--- config.mk ---
export PLATFORM = asap7
export DESIGN_NAME = mold_itch_hdr
export DESIGN_NICKNAME = d
export VERILOG_FILES = /design/src/rtl/mold_itch_pkg.sv /design/src/rtl/cnt_ones_thermo.sv /design/src/rtl/mold_itch_hdr.sv
export SDC_FILE = /design/constraint.sdc
export NUM_CORES = 1
export LEC_CHECK = 0
export ABC_AREA = 1
export BUFFER_PORTS_ARGS = -buffer_cell BUFx2_ASAP7_75t_R
export CAP_MARGIN = 30
export CORE_UTILIZATION = 38
export CORNER = TC
export CTS_BUF_LIST = BUFx2_ASAP7_75t_R BUFx4_ASAP7_75t_R BUFx8_ASAP7_75t_R
export CTS_CLUSTER_DIAMETER = 5
export DETAILED_ROUTE_END_ITERATION = 7
export GPL_TIMING_DRIVEN = 1
export PLACE_DENSITY_LB_ADDON = 0.1
export SETUP_SLACK_MARGIN = 40.0
export SYNTH_ARGS = -nofsm -noshare
export SYNTH_HDL_FRONTEND = slang
export SYNTH_HIERARCHICAL = 1
export SYNTH_MINIMUM_KEEP_SIZE = 0
export SYNTH_SLANG_ARGS = --single-unit
--- constraint.sdc ---
# times in ps, capacitances in fF
create_clock -name clk -period 1020 [get_ports clk]
set_input_delay 102 -clock clk [delete_from_list [all_inputs] [get_ports clk]]
set_output_delay 102 -clock clk [all_outputs]
set_load 2 [all_outputs]
--- src/rtl/mold_itch_pkg.sv ---
// Shared constants and FSM state type for the MoldUDP64 -> ITCH header decoder.
package mold_itch_pkg;

  localparam logic [2:0] ERR_NONE   = 3'd0;
  localparam logic [2:0] ERR_ORPHAN = 3'd1;
  localparam logic [2:0] ERR_TRUNC  = 3'd2;
  localparam logic [2:0] ERR_SHORT  = 3'd3;
  localparam logic [2:0] ERR_MASK   = 3'd4;
  localparam logic [2:0] ERR_ZERO   = 3'd5;

  // Byte offsets of the ITCH common header fields within the message.
  localparam int HDR_TYPE_OFF   = 0;
  localparam int HDR_LOCATE_OFF = 1;
  localparam int HDR_TRACK_OFF  = 3;
  localparam int HDR_TS_HI_OFF  = 5;
  localparam int HDR_TS_LO_OFF  = 8;

  localparam int MIN_LEN = 11;

  typedef enum logic [2:0] {
    IDLE = 3'b001,
    HDR1 = 3'b010,
    BODY = 3'b100
  } state_t;

endpackage

--- src/rtl/cnt_ones_thermo.sv ---
// Population count of a byte-lane mask; purely combinational, zero latency, no flow control.
module cnt_ones_thermo #(
  parameter int W  = 8,
  parameter int CW = $clog2(W + 1)
) (
  input  logic [W-1:0]  bits,
  output logic [CW-1:0] cnt
);

  always_comb begin
    cnt = '0;
    for (int i = 0; i < W; i++) begin
      cnt = cnt + CW'(bits[i]);
    end
  end

endmodule

--- src/rtl/mold_itch_hdr.sv ---
// Decodes the ITCH common header from a MoldUDP64 beat stream and forwards beats.
// Data, header and error outputs are registered one cycle; the block never backpressures.
module mold_itch_hdr
  import mold_itch_pkg::*;
#(
  parameter int DATA_W = 64,
  parameter int KEEP_W = 8,
  parameter int ML_W   = 16
) (
  input  logic              clk,
  input  logic              reset,
  input  logic              mold_msg_v_i,
  input  logic              mold_msg_start_i,
  input  logic [ML_W-1:0]   mold_msg_len_i,
  input  logic [KEEP_W-1:0] mold_msg_mask_i,
  input  logic [DATA_W-1:0] mold_msg_data_i,
  output logic              itch_hdr_v_o,
  output logic [7:0]        itch_type_o,
  output logic [15:0]       itch_locate_o,
  output logic [15:0]       itch_track_o,
  output logic [47:0]       itch_ts_o,
  output logic [ML_W-1:0]   itch_len_o,
  output logic              itch_data_v_o,
  output logic              itch_data_start_o,
  output logic              itch_data_last_o,
  output logic [KEEP_W-1:0] itch_data_mask_o,
  output logic [DATA_W-1:0] itch_data_o,
  output logic              itch_err_o,
  output logic [2:0]        itch_err_code_o,
  output logic [31:0]       itch_msg_cnt_o
);

  localparam int PCW = $clog2(KEEP_W + 1);

  state_t            state_q, state_n;
  logic [ML_W-1:0]   remaining_q, remaining_n;
  logic              short_q, short_n;
  logic [PCW-1:0]    pc;
  logic [ML_W-1:0]   pc_w;
  logic              fwd, beat_start, beat_last, mask_ok;
  logic              err_now, hdr_pulse, cnt_inc, lat_hdr0, lat_hdr1;
  logic [2:0]        code;

  logic [31:0]       msg_cnt_q;
  logic              hdr_v_q, data_v_q, data_start_q, data_last_q, err_q;
  logic [2:0]        err_code_q;
  logic [7:0]        type_q;
  logic [15:0]       locate_q, track_q;
  logic [23:0]       ts_hi_q, ts_lo_q;
  logic [ML_W-1:0]   len_q;
  logic [KEEP_W-1:0] mask_q;
  logic [DATA_W-1:0] data_q;

  cnt_ones_thermo #(.W(KEEP_W), .CW(PCW)) u_cnt_ones (
    .bits (mold_msg_mask_i),
    .cnt  (pc)
  );

  assign pc_w = ML_W'(pc);

  always_comb begin
    state_n     = state_q;
    remaining_n = remaining_q;
    short_n     = short_q;
    fwd         = 1'b0;
    beat_start  = 1'b0;
    beat_last   = 1'b0;
    mask_ok     = 1'b1;
    err_now     = 1'b0;
    code        = ERR_NONE;
    hdr_pulse   = 1'b0;
    cnt_inc     = 1'b0;
    lat_hdr0    = 1'b0;
    lat_hdr1    = 1'b0;
    if (mold_msg_v_i) begin
      if (mold_msg_start_i) begin
        if (mold_msg_len_i == '0) begin
          err_now = 1'b1;
          code    = ERR_ZERO;
          state_n = IDLE;
        end else begin
          fwd         = 1'b1;
          beat_start  = 1'b1;
          beat_last   = (mold_msg_len_i <= ML_W'(KEEP_W));
          remaining_n = mold_msg_len_i - pc_w;
          short_n     = (mold_msg_len_i < ML_W'(MIN_LEN));
          if (mold_msg_len_i < ML_W'(MIN_LEN)) begin
            // Too short for a header: pass through without decoding.
            err_now = 1'b1;
            code    = ERR_SHORT;
            state_n = beat_last ? IDLE : BODY;
          end else begin
            lat_hdr0 = 1'b1;
            if (!(&mold_msg_mask_i)) begin
              err_now = 1'b1;
              code    = ERR_MASK;
              state_n = IDLE;
            end else begin
              state_n = HDR1;
            end
          end
        end
        // An interrupted message is the more important event to report.
        if (state_q != IDLE) begin
          err_now = 1'b1;
          code    = ERR_TRUNC;
        end
      end else if (state_q == IDLE) begin
        err_now = 1'b1;
        code    = ERR_ORPHAN;
      end else begin
        fwd         = 1'b1;
        beat_last   = (remaining_q <= ML_W'(KEEP_W));
        remaining_n = remaining_q - pc_w;
        mask_ok     = beat_last ? (pc_w == remaining_q) : (&mold_msg_mask_i);
        if (state_q == HDR1) begin
          lat_hdr1  = 1'b1;
          hdr_pulse = 1'b1;
        end
        if (!mask_ok) begin
          err_now = 1'b1;
          code    = ERR_MASK;
          state_n = IDLE;
        end else if (beat_last) begin
          cnt_inc = !short_q;
          state_n = IDLE;
        end else begin
          state_n = BODY;
        end
      end
    end
  end

  always_ff @(posedge clk) begin
    if (reset) begin
      state_q      <= IDLE;
      remaining_q  <= '0;
      short_q      <= 1'b0;
      msg_cnt_q    <= '0;
      hdr_v_q      <= 1'b0;
      data_v_q     <= 1'b0;
      data_start_q <= 1'b0;
      data_last_q  <= 1'b0;
      err_q        <= 1'b0;
      err_code_q   <= ERR_NONE;
    end else begin
      state_q      <= state_n;
      remaining_q  <= remaining_n;
      short_q      <= short_n;
      if (cnt_inc) begin
        msg_cnt_q <= msg_cnt_q + 32'd1;
      end
      hdr_v_q      <= hdr_pulse;
      data_v_q     <= fwd;
      data_start_q <= fwd & beat_start;
      data_last_q  <= fwd & beat_last;
      err_q        <= err_now;
      err_code_q   <= code;
    end
  end

  // Payload registers are qualified by their valids and carry no reset.
  always_ff @(posedge clk) begin
    if (lat_hdr0) begin
      type_q   <= mold_msg_data_i[8*HDR_TYPE_OFF +: 8];
      locate_q <= {mold_msg_data_i[8*HDR_LOCATE_OFF +: 8],
                   mold_msg_data_i[8*(HDR_LOCATE_OFF+1) +: 8]};
      track_q  <= {mold_msg_data_i[8*HDR_TRACK_OFF +: 8],
                   mold_msg_data_i[8*(HDR_TRACK_OFF+1) +: 8]};
      ts_hi_q  <= {mold_msg_data_i[8*HDR_TS_HI_OFF +: 8],
                   mold_msg_data_i[8*(HDR_TS_HI_OFF+1) +: 8],
                   mold_msg_data_i[8*(HDR_TS_HI_OFF+2) +: 8]};
      len_q    <= mold_msg_len_i;
    end
    if (lat_hdr1) begin
      ts_lo_q <= {mold_msg_data_i[8*(HDR_TS_LO_OFF-KEEP_W) +: 8],
                  mold_msg_data_i[8*(HDR_TS_LO_OFF-KEEP_W+1) +: 8],
                  mold_msg_data_i[8*(HDR_TS_LO_OFF-KEEP_W+2) +: 8]};
    end
    if (fwd) begin
      mask_q <= mold_msg_mask_i;
      data_q <= mold_msg_data_i;
    end
  end

  assign itch_hdr_v_o      = hdr_v_q;
  assign itch_type_o       = type_q;
  assign itch_locate_o     = locate_q;
  assign itch_track_o      = track_q;
  assign itch_ts_o         = {ts_hi_q, ts_lo_q};
  assign itch_len_o        = len_q;
  assign itch_data_v_o     = data_v_q;
  assign itch_data_start_o = data_start_q;
  assign itch_data_last_o  = data_last_q;
  assign itch_data_mask_o  = mask_q;
  assign itch_data_o       = data_q;
  assign itch_err_o        = err_q;
  assign itch_err_code_o   = err_code_q;
  assign itch_msg_cnt_o    = msg_cnt_q;

endmodule

==> out/results.txt, run 1 <==
main area contributors after synthesis = DFFHQNx1 40%, NOR2x1 12%, AO21x1 8.9%
final setup fails = 0
largest net degree at the start of global routing = 65
cell area after placement = 194 µm²
sequential element share of the synthesized area = 40.4%
WP data required = 1102 ps
dpl ws = 202 ps
Max-cap violations = 0
Power Dens Cells = 4050 nW/µm²
f_max = 1400 MHz
CTS HTree Levels = 2
sink of the worst hold path = ts_lo_q[22]
reg2reg path depth = 9
crit end category = flop
GP Congestion = 0.554
Post-route DRC = 0
period utilisation layout = 69.9%
peak supply drop = 1.76 mV
max_slew headroom = 26.7%
dpl cells = 1870
Synth top area share = 40.4%
first drt pass iteration count = 4
clk slew on worst S/H paths = 15 ps
synthesized instance count = 1457
CTS root buf = BUFx4
# fillers = 2504
Tightest Pin Transition = 235 ps
total die area = 536 µm²
leak pwr = 0.175 µW
CTS tree = built
Fin. Hold Viols = 0
yosys warns = 33
Final min period = 713 ps
grt ovf = 0
port bufs = 307
ys async rst share = 0%
RSZ-0062 raised after global routing = no
vias in the first global route = 11300
Synth area leader = DFFHQNx1
Area Overhead vs Synth = 20.5%
core area = 445 µm²
PostCTS Resize Cnt = 0
Seq cells post-synth = 236
HP Class = in -> reg
DR WL/cell = 1.93 µm
First DRT Iteration DRCs = 241
share of cells above drive strength 1 = 29.7%
critical path startpoint category = input pin
die extent in y = 23.2 µm
vias = 11800
Setup TNS = 0 ps
most frequent cells in the layout = 339 x INVx1, 314 x BUFx2, 236 x DFFHQNx1
final non-filler cell total = 1951
Mapped Area = 170 µm²
reg2reg setup slack = 583 ps
CTS Hold Bufs = 0
CP Max Fanout = 46
worst hold stages = 2
clk sink count = 236
total power = 831 µW
synthesized net count = 1555
clk_skew = 8.75 ps
Setup WS post-layout = 307 ps
Ports = 308
status = complete, no violations
worst-skew pair later-pin latency = 101 ps
Synth cell types = 30
fin nets = 1858
most used flip-flop cell after synthesis = DFFHQNx1
CTS Buf Count = 44
most common cell after layout, fill and taps aside = INVx1
global-route wire length before repair = 5730 µm
arrival time at the worst endpoint = 796 ps
syn avg cell area = 0.117 µm²
Post-DRT Antenna Nets = 0
Setup CP Type = in -> reg
Via density = 6.04
hold wc startpoint = mold_msg_data_i[6]
Post-CTS Setup Repair Bufs = 0
RR Startpoint = state_q[1]
final instance area = 205 µm²
Die Width = 23.2 µm
total global-route track usage = 8.32%
Initial Util = 38.3%
r2r endpoint = itch_data_o[0]
final wirelength = 3760 µm
diode count = 0
row cnt = 78
DP HPWL = 2830 µm
Final Slew Violations = 0
CTS max path bufs = 3
==> power by group <==
group / leakage (µW) / switching [µW] / internal, µW
combinational: 0.107 / 109 / 86.6
clock: 0.0147 / 121 / 189
sequential: 0.0532 / 11.5 / 313
==> sequential cells by signal, indices dropped and copies added, names as in the netlist, 16 cells and up <==
signal          count
ts_hi_q            24
itch_len_o         16
itch_data_o        64
itch_track_o       16
itch_msg_cnt_o     32
remaining_q        16
ts_lo_q            24
itch_locate_o      16
==> metrics by stage <==
step,util (%),hold WS [ps]
after detailed placement,43.6,63.0
after global placement,43.4,62.9
after CTS,46.1,17.0
after global routing,46.1,12.0
final,46.1,23.9
after floorplan,-,59.8
==> per-layer routing <==
layer | global-route usage [%] | wire length (µm)
M7 | 0 | 0
M6 | 0 | 0
M5 | 2.93 | 218
M4 | 3.72 | 372
M3 | 15.5 | 1620
M2 | 18.9 | 1550
==> cell type report <==
type | instances | area (µm²) | share of cell area (%)
multi-input combinational | 821 | 81.5 | 39.8
sequential | 236 | 68.8 | 33.6
timing repair buffer | 315 | 23.8 | 11.6
inverter | 342 | 15.0 | 7.32
clock buffer | 63 | 9.94 | 4.85
tap | 156 | 4.55 | 2.22
clock inverter | 18 | 1.37 | 0.668
==> worst max-delay path: stages <==
cell	delay [ps]
BUFx2	16
INVx1	13
FAx1	62
INVx1	18
FAx1	50
INVx1	17
FAx1	33
FAx1	117
INVx2	25
NAND3x1	18
OAI21x1	36
XNOR2x2	47
OR3x1	31
NOR2x1	18
NAND2x1	13
NOR2x1	17
BUFx3	82
AND2x2	43
OA21x2	22
==> cell families (layout without fill, tap and decap cells) <==
group                      count (synthesis)  count (layout)  share of synthesized area [%]
and+or+nand+nor                          456             456                           25.1
DFF                                      236             236                           40.4
AOI/OAI and AO/OA                        326             326                           19.0
buffers and inverters                    400             738                           11.6
xor gates and xnor gates                  33              33                           3.12
adders and majority gates                  6               6                          0.720
==> worst max-delay path by stage <==
stage | startpoint | to | cells past startpoint
detailed placement | mold_msg_mask_i[1] | itch_msg_cnt_o[4] | 19
CTS | mold_msg_mask_i[1] | itch_msg_cnt_o[5] | 19
floorplan | mold_msg_mask_i[1] | itch_msg_cnt_o[14] | 19
finish | mold_msg_mask_i[1] | itch_msg_cnt_o[5] | 19
global placement | mold_msg_mask_i[1] | itch_msg_cnt_o[7] | 19
global route | mold_msg_mask_i[1] | itch_msg_cnt_o[5] | 19
==> synth_stat cells, drive strengths merged (10+ instances only) <==
cell	number
NOR3	15
NOR2	237
OA21	46
XOR2	28
AO21	174
DFFHQN	236
BUF	58
NAND2	105
NAND3	13
OR3	10
AND3	19
AND2	42
AOI21	59
OAI21	47
INV	342
Note: power is estimated with default switching activity, not from simulation.
==> run 2, diff against run 1 <==
Clock period 1020 ps to 730 ps, I/O delays scaled along.
==> out/results.txt, run 2 (synthesized netlist as in run 1, its figures left out) <==
status = complete, no violations
PostCTS Resize Cnt = 0 (unchanged)
RSZ-0062 raised after global routing = no
most common cell after layout, fill and taps aside = BUFx2
First DRT Iteration DRCs = 288 (+20%)
fin nets = 1902 (+2.4%)
vias = 12100 (+2.8%)
Via density = 6.08 (+0.71%)
GP Congestion = 0.545 (-1.5%)
CTS HTree Levels = 2 (unchanged)
RR Startpoint = state_q[1]
global-route wire length before repair = 5920 µm (+3.3%)
multi-input logic area = 81.5 µm² (unchanged)
CTS max path bufs = 3 (unchanged)
wl on M2 = 1610 µm (+3.9%)
Power Dens Cells = 5510 nW/µm² (+36%)
arrival time at the worst endpoint = 718 ps (-78 ps)
Final Slew Violations = 0 (unchanged)
Tightest Pin Transition = 178 ps (-57.0 ps)
grt ovf = 0 (unchanged)
critical path startpoint category = input pin
clk slew on worst S/H paths = 15 ps (about the same)
total die area = 536 µm² (unchanged)
share of cells above drive strength 1 = 31.3% (+1.5 points)
clk sink count = 236 (unchanged)
# fillers = 2441 (-2.5%)
WP data required = 811 ps (-291 ps)
Fin. Hold Viols = 0 (unchanged)
Setup CP Type = in -> reg
CTS Buf Count = 42 (-4.5%)
crit end category = flop
clk_skew = 6.88 ps (-1.87 ps)
f_max = 1570 MHz
die extent in y = 23.2 µm (unchanged)
M4 WL = 321 µm (-14%)
DR WL/cell = 1.91 µm (-1.3%)
CTS root buf = BUFx4
Die Width = 23.2 µm (unchanged)
Ports = 308 (unchanged)
row cnt = 78 (unchanged)
most frequent cells in the layout = 352 x BUFx2, 339 x INVx1, 236 x DFFHQNx1
total global-route track usage = 8.53% (+0.21 points)
max_slew headroom = 44.5% (+18 points)
worst-skew pair later-pin latency = 98 ps (-3 ps)
Post-DRT Antenna Nets = 0 (unchanged)
FF/Latch Area = 68.8 µm² (unchanged)
Post-route DRC = 0 (unchanged)
Max-cap violations = 0 (unchanged)
dpl ws = 10.9 ps (-191 ps)
CTS tree = built
largest net degree at the start of global routing = 145 (+120%)
vias in the first global route = 11500 (+0.98%)
final setup fails = 0 (unchanged)
Final min period = 636 ps
routed wl M3 = 1660 µm (+2.8%)
sink of the worst hold path = ts_lo_q[22]
total power = 1150 µW (+38%)
final wirelength = 3790 µm (+0.77%)
diode count = 0 (unchanged)
Area Overhead vs Synth = 22.3%
reg2reg setup slack = 279 ps (-303 ps)
hold wc startpoint = mold_msg_data_i[6]
worst hold stages = 3 (+1)
first drt pass iteration count = 5 (+1)
max reg flops = 64 (unchanged)
port bufs = 307 (unchanged)
core area = 445 µm² (unchanged)
Initial Util = 38.3% (unchanged)
r2r endpoint = itch_data_o[3]
peak supply drop = 2.79 mV (+58%)
HP Class = in -> reg
CP Max Fanout = 21 (-54%)
leak pwr = 0.178 µW (+1.7%)
DP HPWL = 2840 µm (+0.17%)
Setup TNS = 0 ps (unchanged)
period utilisation layout = 87.2%
reg2reg path depth = 9 (unchanged)
Setup WS post-layout = 93.6 ps (-213 ps)
==> run 2: cell count changes in the layout (fill, tap and decap cells not counted), sizes merged <==
cell     previous run  this run
BUF               378       417
CKINVDC             0         1
==> run 2: metal layers <==
| layer | vias up | share of wire (%) | global-route usage, % |
|---|---|---|---|
| M7 | - | 0 | 0 |
| M6 | 0 | 0 | 0 |
| M5 | 2 | 5.1 | 2.65 |
| M4 | 225 | 8.5 | 3.09 |
| M3 | 530 | 44 | 15.9 |
| M2 | 6265 | 42 | 20.4 |
| M1 | 5083 | - | - |
==> run 2: layout make-up <==
type                            count  area share [%]
Clock buffer                       56            4.39
Tap cell                          156            2.19
Sequential cell                   236            33.1
Inverter                          342            7.21
Multi-Input combinational cell    821            39.2
Clock inverter                     19           0.813
Timing Repair Buffer              361            13.2
==> run 2: critical path, stage by stage <==
cell and delay (ps):
BUFx2 15, BUFx2 20, INVx1 15, FAx1 55, INVx1 17, FAx1 56, INVx1 19, FAx1 111
NAND2x2 42, XOR2x1 59, XNOR2x2 46, AO21x1 24, NOR2x1 18, NAND2x1 13, NOR2x1 23, BUFx3 48
AND2x2 32, OA21x2 21
==> run 2: worst max path at each step <==
| stage | start | endpoint | slack (ps) | cells after the start |
|---|---|---|---|---|
| 6_report | mold_msg_mask_i[1] | itch_msg_cnt_o[1] | 94 | 18 |
| 5_1_grt | mold_msg_mask_i[1] | itch_msg_cnt_o[1] | 75 | 18 |
| 4_1_cts | mold_msg_mask_i[1] | itch_msg_cnt_o[1] | 102 | 18 |
| 3_5_place_dp | mold_msg_mask_i[1] | itch_msg_cnt_o[3] | 11 | 17 |
| 3_3_place_gp | mold_msg_mask_i[1] | itch_msg_cnt_o[2] | 13 | 17 |
| 2_1_floorplan | mold_msg_mask_i[1] | itch_msg_cnt_o[14] | 70 | 19 |
==> run 2: power breakdown <==
| part | total [µW] | switching, µW | internal [µW] |
|---|---|---|---|
| logic | 278 | 154 | 124 |
| registers | 453 | 16.2 | 437 |
| clock network | 414 | 167 | 247 |
==> run 2: metrics by stage <==
step           instance area (µm²)  util, %  hold WS, ps  std cells
4_1_cts                        208     46.7         2.16       1988
2_1_floorplan                  170        -         59.8       1457
5_1_grt                        208     46.8         3.84       1991
6_report                       208     46.8         15.0       1991
3_3_place_gp                   194     43.6         61.3       1873
3_5_place_dp                   194     43.6         61.3       1873
==> run 2: what timing repair did <==
action | CTS | global route
setup buffers | 0 | 0
hold buffers | 40 | 2
endpoints found under the hold margin | 46 | 2
setup endpoints to repair | 0 | 0
==> run 3, diff against run 2 <==
Settings changed: CORE_MARGIN set to 0.5.
Clock period 730 ps to 617 ps, I/O delays scaled along.
==> out/results.txt, run 3 (synthesized netlist as in run 1, its figures left out) <==
f_max = 1800 MHz
most common cell after layout, fill and taps aside = BUFx2
final wirelength = 3740 µm (-1.5%)
CTS Buf Count = 41 (-2.4%)
port bufs = 307 (unchanged)
Max-cap violations = 0 (unchanged)
global-route wire length before repair = 5820 µm (-1.7%)
max_slew headroom = 46.3% (+1.8 points)
first drt pass iteration count = 4 (-1)
sequential power share = 39.3% (-0.3 points)
CTS root buf = BUFx4
diode count = 0 (unchanged)
CTS HTree Levels = 2 (unchanged)
row cnt = 78 (unchanged)
leak pwr = 0.190 µW (+6.5%)
reg2reg setup slack = 262 ps (-18 ps)
largest net degree at the start of global routing = 77 (-47%)
final setup fails = 0 (unchanged)
total power = 1370 µW (+19%)
Final min period = 555 ps
total global-route track usage = 9.17% (+0.64 points)
Power Dens Cells = 6310 nW/µm² (+15%)
GP Congestion = 0.554 (+1.7%)
Die Width = 22.2 µm (-4.3%)
vias = 12500 (+3.5%)
DR WL/cell = 1.79 µm (-6.0%)
RSZ-0062 raised after global routing = no
dpl ws = -42.1 ps (-53.0 ps)
Post-CTS Setup Repair Bufs = 0 (unchanged)
Initial Util = 38.3% (unchanged)
CTS tree = built
First DRT Iteration DRCs = 219 (-24%)
Clock power frac = 34.3% (-1.9 points)
crit end category = flop
Switching Power = 403 µW (+19%)
Setup CP Type = in -> reg
total die area = 491 µm² (-8.4%)
status = complete, no violations
cells along the critical path = BUFx2 > INVx8 > FAx1 > INVx1 > FAx1 > INVx1 > FAx1 > BUFx3 > NAND3x2 > NOR2x2 > XNOR2x2 > OR3x1 > NOR2x1 > NAND2x1 > NOR2x1 > BUFx24 > AND2x2 > OA21x2
Post-route DRC = 0 (unchanged)
max incr delay on CP = 102 ps (-9 ps)
Int Pwr = 963 µW (+19%)
cell area after placement = 199 µm² (+2.4%)
period utilisation layout = 89.9%
final core utilization = 48.7% (+1.9 points)
clk_skew = 7.59 ps (+0.713 ps)
Fin. Hold Viols = 0 (unchanged)
DP HPWL = 2800 µm (-1.3%)
Final Slew Violations = 0 (unchanged)
Switching Share = 29.5% (+0.074 points)
CTS max path bufs = 3 (unchanged)
Via density = 6.00 (-1.3%)
Setup TNS = 0 ps (unchanged)
grt ovf = 0 (unchanged)
CP Max Fanout = 33 (+57%)
Area Overhead vs Synth = 27.3%
CP most frequent cell = FAx1
Gate power share = 26.4% (+2.1 points)
WP data required = 700 ps (-111 ps)
HP Class = in -> reg
Tightest Pin Transition = 172 ps (-5.77 ps)
Ports = 308 (unchanged)
Post-DRT Antenna Nets = 0 (unchanged)
clk sink count = 236 (unchanged)
fin nets = 2003 (+5.3%)
Crit-path slowest cell = FAx1
final instance area = 217 µm² (+4.1%)
peak supply drop = 3.29 mV (+18%)
most frequent cells in the layout = 420 x BUFx2, 335 x INVx1, 236 x DFFHQNx1
die extent in y = 22.2 µm (-4.3%)
worst-skew pair later-pin latency = 99 ps (about the same)
share of cells above drive strength 1 = 35.4% (+4.1 points)
# fillers = 2496 (+2.3%)
vias in the first global route = 11600 (+1.1%)
arrival time at the worst endpoint = 637 ps (-80 ps)
core area = 445 µm² (unchanged)
Setup WS post-layout = 62.4 ps (-31.3 ps)
critical path startpoint category = input pin
clk slew on worst S/H paths = 15 ps (about the same)
max reg flops = 64 (unchanged)
[run 3: cell types whose count changed in the layout (fill, tap and decap cells not counted), sizes merged]
cell     previous run  this run
BUF               417       515
CKINVDC             1         0
INV               360       359
[run 3: critical path, delay by kind of cell]
family / cells / cell delay [ps]
compound gates: 1 / 20
xor+xnor: 1 / 28
fa+ha+maj: 3 / 213
buf+inv: 6 / 150
simple gates: 7 / 149
[run 3: final cells by class]
type / instances / area, µm² / share of cell area, %
Tap cell: 156 / 4.55 / 2.10
Sequential cell: 236 / 68.8 / 31.8
Clock buffer: 52 / 8.53 / 3.94
Multi-Input combinational cell: 821 / 82.7 / 38.2
Clock inverter: 17 / 1.41 / 0.653
Inverter: 342 / 15.2 / 7.02
Timing Repair Buffer: 463 / 35.4 / 16.3
[run 3: worst paths after layout]
path	startpoint	depth (start not counted)	end
max	mold_msg_mask_i[3]	18	itch_msg_cnt_o[3]
min	mold_msg_data_i[57]	4	ts_hi_q[1]
max reg2reg	state_q[1]	9	remaining_q[3]
min reg2reg	remaining_q[5]	2	remaining_q[5]
[run 3: metal layers]
metal	vias up	track usage (%)	wire length [µm]
M1	5280	-	-
M7	-	0	0
M5	0	2.81	165
M3	557	17.0	1640
M2	6470	22.3	1600
M4	223	3.00	327
M6	0	0	0
[run 3: power by group through the flow]
stage | registers, µW | clock network (µW) | logic [µW]
final | 537 | 469 | 360
after global routing | 539 | 497 | 380
after CTS | 537 | 478 | 362
after detailed placement | 550 | 0 | 351
after global placement | 550 | 0 | 350
after floorplan | 548 | 0 | 246
[run 3: repair_timing]
item                                    4_1_cts  5_1_grt
endpoints found under the setup margin        0        0
resized for setup                             0        0
hold buffers                                 92       19
hold endpoints to repair                     86       27
[run 3: metrics by stage]
step                hold WS (ps)  std cells
CTS                       0.0288       2068
floorplan                   59.8       1457
finish                      9.52       2087
global route                1.07       2087
global placement            62.9       1907
detailed placement          62.0       1907
